--- src/rtl/cpu_defines.sv ---
// rtl/cpu_defines.sv - shared CPU widths, constants and fetch entry type
package cpu_defines;

    localparam int WORD_WIDTH = 32;
    localparam int ADDR_WIDTH = 32;

    localparam logic [ADDR_WIDTH-1:0] DEFAULT_RESET_PC = 32'h0000_0000;
    localparam logic [WORD_WIDTH-1:0] INSTRUCTION_NOP  = 32'h0000_0000;
    localparam logic [ADDR_WIDTH-1:0] PC_INCREMENT     = 32'd4;

    // One prefetched instruction tagged with the address it was read from.
    typedef struct packed {
        logic [ADDR_WIDTH-1:0] pc;
        logic [WORD_WIDTH-1:0] instruction;
    } fetch_entry_t;

endpackage

--- src/rtl/fetch_fifo.sv ---
// rtl/fetch_fifo.sv - prefetch FIFO of {pc, instruction} entries
//
// Ports:
//   clock, reset       rising-edge clock, synchronous active-low reset
//   push, push_entry   write one entry at the edge
//   pop                retire the head entry at the edge
//   flush              empty the FIFO; wins over push
//   count              number of stored entries (0..DEPTH)
//   head               oldest entry, meaningful only when count != 0
module fetch_fifo
    import cpu_defines::*;
#(
    parameter int DEPTH = 2
) (
    input  logic                     clock,
    input  logic                     reset,
    input  logic                     push,
    input  fetch_entry_t             push_entry,
    input  logic                     pop,
    input  logic                     flush,
    output logic [$clog2(DEPTH):0]   count,
    output fetch_entry_t             head
);

    localparam int AW = $clog2(DEPTH);
    localparam int CW = AW + 1;

    fetch_entry_t          mem [DEPTH];
    logic [AW-1:0]         wr_ptr;
    logic [AW-1:0]         rd_ptr;

    always_ff @(posedge clock) begin
        if (!reset || flush) begin
            wr_ptr <= '0;
            rd_ptr <= '0;
            count  <= '0;
        end else begin
            if (push) begin
                wr_ptr <= wr_ptr + 1'b1;
            end
            if (pop) begin
                rd_ptr <= rd_ptr + 1'b1;
            end
            // Push and pop together leave count unchanged, even when full.
            count <= count + CW'(push) - CW'(pop);
        end
    end

    always_ff @(posedge clock) begin
        if (reset && !flush && push) begin
            mem[wr_ptr] <= push_entry;
        end
    end

    assign head = mem[rd_ptr];

endmodule

--- src/rtl/fetch_stage.sv ---
// rtl/fetch_stage.sv - instruction fetch front end between ROM and decode
//
// Ports:
//   clock, reset                        rising-edge clock, synchronous active-low reset
//   rom_enable, rom_address, rom_data   1-cycle-latency synchronous ROM read port
//   out_valid, out_ready                handshake towards decode
//   out_pc, out_instruction             presented {pc, instruction}
//   redirect_valid, redirect_target     one-cycle branch/jump strobe from execute
module fetch_stage
    import cpu_defines::*;
#(
    parameter logic [ADDR_WIDTH-1:0] RESET_PC = DEFAULT_RESET_PC,
    parameter int                    DEPTH    = 2
) (
    input  logic                  clock,
    input  logic                  reset,
    output logic                  rom_enable,
    output logic [ADDR_WIDTH-1:0] rom_address,
    input  logic [WORD_WIDTH-1:0] rom_data,
    output logic                  out_valid,
    input  logic                  out_ready,
    output logic [ADDR_WIDTH-1:0] out_pc,
    output logic [WORD_WIDTH-1:0] out_instruction,
    input  logic                  redirect_valid,
    input  logic [ADDR_WIDTH-1:0] redirect_target
);

    localparam int CW = $clog2(DEPTH) + 1;
    localparam logic [CW:0] DEPTH_LIMIT = (CW+1)'(DEPTH);

    logic [ADDR_WIDTH-1:0] pc;
    logic [ADDR_WIDTH-1:0] inflight_pc;
    logic                  inflight;
    logic                  pop;
    logic                  issue;
    logic [CW-1:0]         count;
    logic [CW:0]           occupancy;
    fetch_entry_t          head;
    fetch_entry_t          last_entry;
    fetch_entry_t          push_entry;
    logic                  unused_target_bits;

    assign unused_target_bits = ^redirect_target[1:0];

    // Slots that will be taken after this edge if nothing new is issued.
    // pop implies count >= 1, so this cannot underflow.
    assign occupancy = {1'b0, count} + (CW+1)'(inflight) - (CW+1)'(pop);

    assign out_valid = reset & (count != '0) & !redirect_valid;
    assign pop       = out_valid & out_ready;
    assign issue     = reset & !redirect_valid & (occupancy < DEPTH_LIMIT);

    assign rom_enable  = issue;
    assign rom_address = pc;

    // The word returned this cycle belongs to the address issued last cycle.
    // A redirect in this cycle flushes the FIFO, which also drops this word.
    assign push_entry = '{pc: inflight_pc, instruction: rom_data};

    fetch_fifo #(
        .DEPTH (DEPTH)
    ) u_fifo (
        .clock      (clock),
        .reset      (reset),
        .push       (inflight),
        .push_entry (push_entry),
        .pop        (pop),
        .flush      (redirect_valid),
        .count      (count),
        .head       (head)
    );

    always_ff @(posedge clock) begin
        if (!reset) begin
            pc          <= {RESET_PC[ADDR_WIDTH-1:2], 2'b00};
            inflight    <= 1'b0;
            inflight_pc <= '0;
            last_entry  <= '{pc: '0, instruction: INSTRUCTION_NOP};
        end else begin
            inflight <= issue;
            if (issue) begin
                inflight_pc <= pc;
            end
            if (redirect_valid) begin
                pc <= {redirect_target[ADDR_WIDTH-1:2], 2'b00};
            end else if (issue) begin
                pc <= pc + PC_INCREMENT;
            end
            // Remember what decode last saw so an empty FIFO keeps it steady.
            if (count != '0) begin
                last_entry <= head;
            end
        end
    end

    always_comb begin
        out_pc          = '0;
        out_instruction = '0;
        if (reset) begin
            if (count != '0) begin
                out_pc          = head.pc;
                out_instruction = head.instruction;
            end else begin
                out_pc          = last_entry.pc;
                out_instruction = last_entry.instruction;
            end
        end
    end

endmodule
--- config.mk ---
export PLATFORM = ihp-sg13g2
export DESIGN_NAME = fetch_stage
export DESIGN_NICKNAME = d
export VERILOG_FILES = /design/src/rtl/cpu_defines.sv /design/src/rtl/fetch_fifo.sv /design/src/rtl/fetch_stage.sv
export SDC_FILE = /design/constraint.sdc
export NUM_CORES = 1
export LEC_CHECK = 0
export ABC_AREA = 1
export BUFFER_PORTS_ARGS = -buffer_cell sg13g2_buf_2
export CORE_MARGIN = 25
export CORE_UTILIZATION = 30
export DETAILED_ROUTE_END_ITERATION = 7
export RECOVER_POWER = 25
export SLEW_MARGIN = 10
export SYNTH_ARGS = -nofsm -noshare
export SYNTH_HDL_FRONTEND = slang
export SYNTH_SLANG_ARGS = --single-unit
--- constraint.sdc ---
create_clock -name clock -period 2.6 [get_ports clock]
set_input_delay 0.52 -clock clock [delete_from_list [all_inputs] [get_ports clock]]
set_output_delay 0.52 -clock clock [all_outputs]
set_load 0.01 [all_outputs]
# Word level (Yosys, flattened, before mapping)
# Memories as Yosys holds them, arrays and structs flattened. A register that Yosys moved wholly into a read port is not among the register bits.
# Index checks and enable logic that the tools add are counted.
# word_totals
word_cells	42
inputBits	68
regBits	133
ramBits	128
mem_count	1
# classes
muxes	10
reduce_logical	8
magnitude_cmp	1
n_addsub	7
n_bitwise	6
# mem_list
name	depth	word_bits	rd	rd_ports_with_merged_regs	write_ports	line	source
u_fifo.mem	2	64	1	1	1	fetch_fifo.sv:28	fetch_entry_t mem [DEPTH];
# op_table
operator	count
32-bit 2-to-1 mux	6
32-bit by 3-bit adder with 32-bit output (second input constant)	1
1-bit AND	5
1-bit 2-to-1 mux	4
2-bit nonzero test	2
2-bit by 1-bit adder with 3-bit output	1
3-bit by 2-bit < comparator with 1-bit output (second input constant)	1
3-bit by 1-bit subtractor with 3-bit output	1
1-bit adder (second input constant)	2
2-bit by 1-bit adder with 2-bit output	1
1-bit logical AND	2
1-bit zero test	2
2-bit OR reduction	1
2-bit by 1-bit subtractor with 2-bit output	1
1-bit logical OR	1
1-bit inverter	1

# Longest topological paths before layout
# logic_depth
depth_word	9
depth_mapped	16
ltp_nobuf	15

# Cells and area by module
# A second synthesis with hierarchy kept.
# hier_totals
cells_unflattened	1292
hier_area_um2	22343.3
# modules_own_cells
mod	seq_area_each_um2	instances	area_each_um2	cells_per_inst
fetch_fifo	6515.5	1	11365.4	583
fetch_stage	6123.6	1	10977.9	709

# Worst setup path before layout
# No wires, ideal clock.
# synth_path
kind	in2out
from	input reset
to	output rom_enable
path_slack_ns	0.125
t_arrival_ns	1.955
required_time_ns	2.080
path_stages	12
cell_sequence	buf_1 -> inv_2 -> nor2_1 -> inv_1 -> nor2_1 -> nand2_1 -> xor2_1 -> nand2b_1 -> nand2_1 -> nor2_1 -> buf_1 -> buf_1
# synth_between
elab_chain_len	6
elab_cells_between_ends	7
# synth_rtl
item	line	source
start: declaration	fetch_stage.sv:16	input logic reset,
1-bit AND (2 in series)	fetch_stage.sv:49	assign out_valid = reset & (count != '0) & !redirect_valid;
via out_valid	fetch_stage.sv:20	output logic out_valid,
1-bit AND	fetch_stage.sv:50	assign pop = out_valid & out_ready;
3-bit by 1-bit subtractor with 3-bit output	fetch_stage.sv:47	assign occupancy = {1'b0, count} + (CW+1)'(inflight) - (CW+1)'(pop);
3-bit by 2-bit < comparator with 1-bit output	fetch_stage.sv:51	assign issue = reset & !redirect_valid & (occupancy < DEPTH_LIMIT);
1-bit AND	fetch_stage.sv:51	
end: declaration	fetch_stage.sv:17	output logic rom_enable,
# The timed path passes the listed nets, and every way through them passes these cells.

# Final worst setup path
# layout_path
from	input reset
to	output rom_enable
# layout_between
elab_chain_len	6
elab_cells_between_ends	7
# layout_rtl
item	line
1-bit AND (2 in series)	fetch_stage.sv:49
1-bit AND	fetch_stage.sv:50
3-bit by 1-bit subtractor with 3-bit output	fetch_stage.sv:47
3-bit by 2-bit < comparator with 1-bit output	fetch_stage.sv:51
1-bit AND *	fetch_stage.sv:51
# Every way passes the cells marked *; elsewhere a longest branch is shown, timed or not.

==> run metrics <==
VDD IR max 8.60 mV; cell count after synthesis 1240; CP Capture Type output port; critical path arrival 1.82 ns; Hold WC Path Type flip-flop to flip-flop; Crit path required time 2.08 ns; vias in the first global route 9841; Leak 2770 nW; share of the yosys chip area belonging to registers 0.589; Yosys cell types 28; num ports 166; clock root buffer master buf_8; H-Tree Depth 3; post-DR vias/cell 5.22; Final Max Slew Viols 0; max-fanout violation count 0; CP cell instances buf_2, inv_2, nor2_1, inv_1, nor2_1, nand2_2, xor2_1, nand2b_1, nand2_1, nor2_1, buf_2, buf_2; Synth Register Bits 252; TritonRoute pass-1 iters 4; share of cells above drive strength 1 0.114; maximum root-to-sink buffer count 3; Die Ht 314 µm; DR iter-0 viols 286; Tightest Pin Transition 0.427 ns; Tmin final 2.34 ns; Slew headroom 0.830; GPL Wtd Cong 0.511; Core ar. 68700 µm²; post-synthesis cell area 21000 µm²; Hold WS 0.285 ns; Final #Nets 1816; final hold viol count 0; max cap viols 0; DP Cell Count 1703; diode count 0; Post-synth top flop dfrbpq_1; outcome finished, final reports clean; top layer in use Metal4; CTS Sinks 252; Buffers on Ports 159; routed wl Metal3 18600 µm; Setup CP Type input pin to output port; # setup viols final 0; Initial Util 0.305; Clock Latency Late Sink 0.30 ns; routed via count 9123; overall power of the completed layout 0.00956 W; initial antenna violation count 0; Metal2 wire length 21800 µm; XOR/XNOR Fraction of Synth Area 0.00485; total power per unit cell area 364 nW/µm²; compound-cell area share of the yosys netlist 0.181; CP Max Fanout 8; fin cells 1748; setup slack after placement 0.101 ns; global-route usage over all layers 0.0537; Mapped Avg Cell Area 16.9 µm²; Metal4 wire len 209 µm; P&R area growth vs syn 25.4%; Tcrit/Tclk final 0.902; post-synthesis simple-gate area fraction 0.0953; Syn. warnings 1; main combinational cell family by area after synthesis compound AO/OA/AOI/OAI gates; Max stage delay cell, worst path buf_2; portion of netlist area occupied by mux cells 0.0537; largest net degree at the start of global routing 9; CP max stage delay 0.14 ns; startpoint types input pin; first-pass GRT wire length 62800 µm; TritonCTS Buffers 41; CTS clk-pin slew, worst paths 0.03 ns; Max Clock Freq 0.427 GHz; die area 98800 µm²; CTS tree built; tapcell count 0; FP Rows 69; # hold bufs at CTS 0; RSZ-0062 raised after global routing true; final setup margin 0.256 ns; Post-DRT Antenna Nets 0; drt drc 0; clk_skew 0.00785 ns; Post-DP HPWL 32200 µm; die width 314 µm; aggregate global routing overflow 0; total routed wirelength 40600 µm; Wirelength per Cell 23.2 µm
through the flow:
| stage | TNS, ns | util | cell area, µm² |
|---|---|---|---|
| floorplan | 0 | - | 22800 |
| global placement | 0 | 0.358 | 24600 |
| detailed placement | 0 | 0.358 | 24600 |
| CTS | 0 | 0.383 | 26300 |
| global route | -0.0102 | 0.382 | 26300 |
| finish | 0 | 0.382 | 26300 |
cells in the final DEF, fill, tap and decap left out, types with 5 or more instances in the layout:
cell	instances
tiehi	252
o21ai_1	222
buf_16	32
dfrbpq_1	252
nand3_1	45
a21oi_1	159
buf_2	143
buf_1	158
buf_8	10
nor3_2	5
nor2_1	17
a22oi_1	27
mux2_1	62
nand4_1	5
xnor2_1	5
inv_1	163
nand2_1	163
final timing paths:
path	startpoint	to	slack, ns	depth (start not counted)
max	reset	rom_enable	0.26	12
min	u_fifo.mem[0][35]	u_fifo.mem[0][35]	0.29	2
max reg2reg	rom_address[2]	rom_address[30]	0.27	16
min reg2reg	u_fifo.mem[0][35]	u_fifo.mem[0][35]	0.29	2
critical path, delay by kind of cell:
kind                      cells  cell delay [ns]
xor gates and xnor gates      1             0.11
buffers and inverters         5             0.58
and+or+nand+nor               6             0.61
cell usage after synthesis (18+ instances only):
| cell | count | area [µm²] |
|---|---|---|
| nand2_1 | 164 | 1190 |
| nor2_1 | 18 | 131 |
| o21ai_1 | 222 | 2010 |
| dfrbpq_1 | 252 | 12300 |
| a21oi_1 | 159 | 1440 |
| nand3_1 | 45 | 408 |
| mux2_1 | 62 | 1120 |
| a22oi_1 | 27 | 293 |
| buf_1 | 88 | 639 |
| inv_1 | 162 | 882 |
area by class of cell:
| type | instances | area, µm² |
|---|---|---|
| Clock buffer | 42 | 1690 |
| Clock inverter | 1 | 5.44 |
| Fill cell | 4391 | 42400 |
| Inverter | 165 | 904 |
| Multi-Input combinational cell | 730 | 7030 |
| Sequential cell | 252 | 12300 |
| Tie cell | 256 | 1860 |
| Timing Repair Buffer | 302 | 2460 |
power breakdown:
group          switching [W]  total, W  internal [W]
clock network        0.00113   0.00320       0.00207
registers          0.0000956   0.00574       0.00565
logic               0.000361  0.000614      0.000253
per-layer routing:
metal / up-vias / global-route usage
Metal1: 5090 / -
Metal2: 4004 / 0.129
Metal3: 29 / 0.0897
Metal4: 0 / 0
Metal5: - / 0
logic make-up after synthesis:
| kind of cell | Yosys count |
|---|---|
| other | 2 |
| AO/OA/AOI/OAI | 411 |
| XOR/XNOR | 7 |
| flip-flops | 252 |
| buffers and inverters | 256 |
| AND/OR/NAND/NOR | 250 |
| multiplexers | 62 |
state kept, by name (all words and copies together) (netlist names), named ones only:
register	cells
u_fifo.rd_ptr	1
rom_address	30
inflight	1
last_entry	62
inflight_pc	30
u_fifo.count	2
u_fifo.mem	124
u_fifo.wr_ptr	1
repair_timing:
action                     in CTS  in global routing
gates resized for setup         0                  2
setup buffers                   0                  2
setup endpoints to repair       0                  8
(Power assumes the default switching activity.)
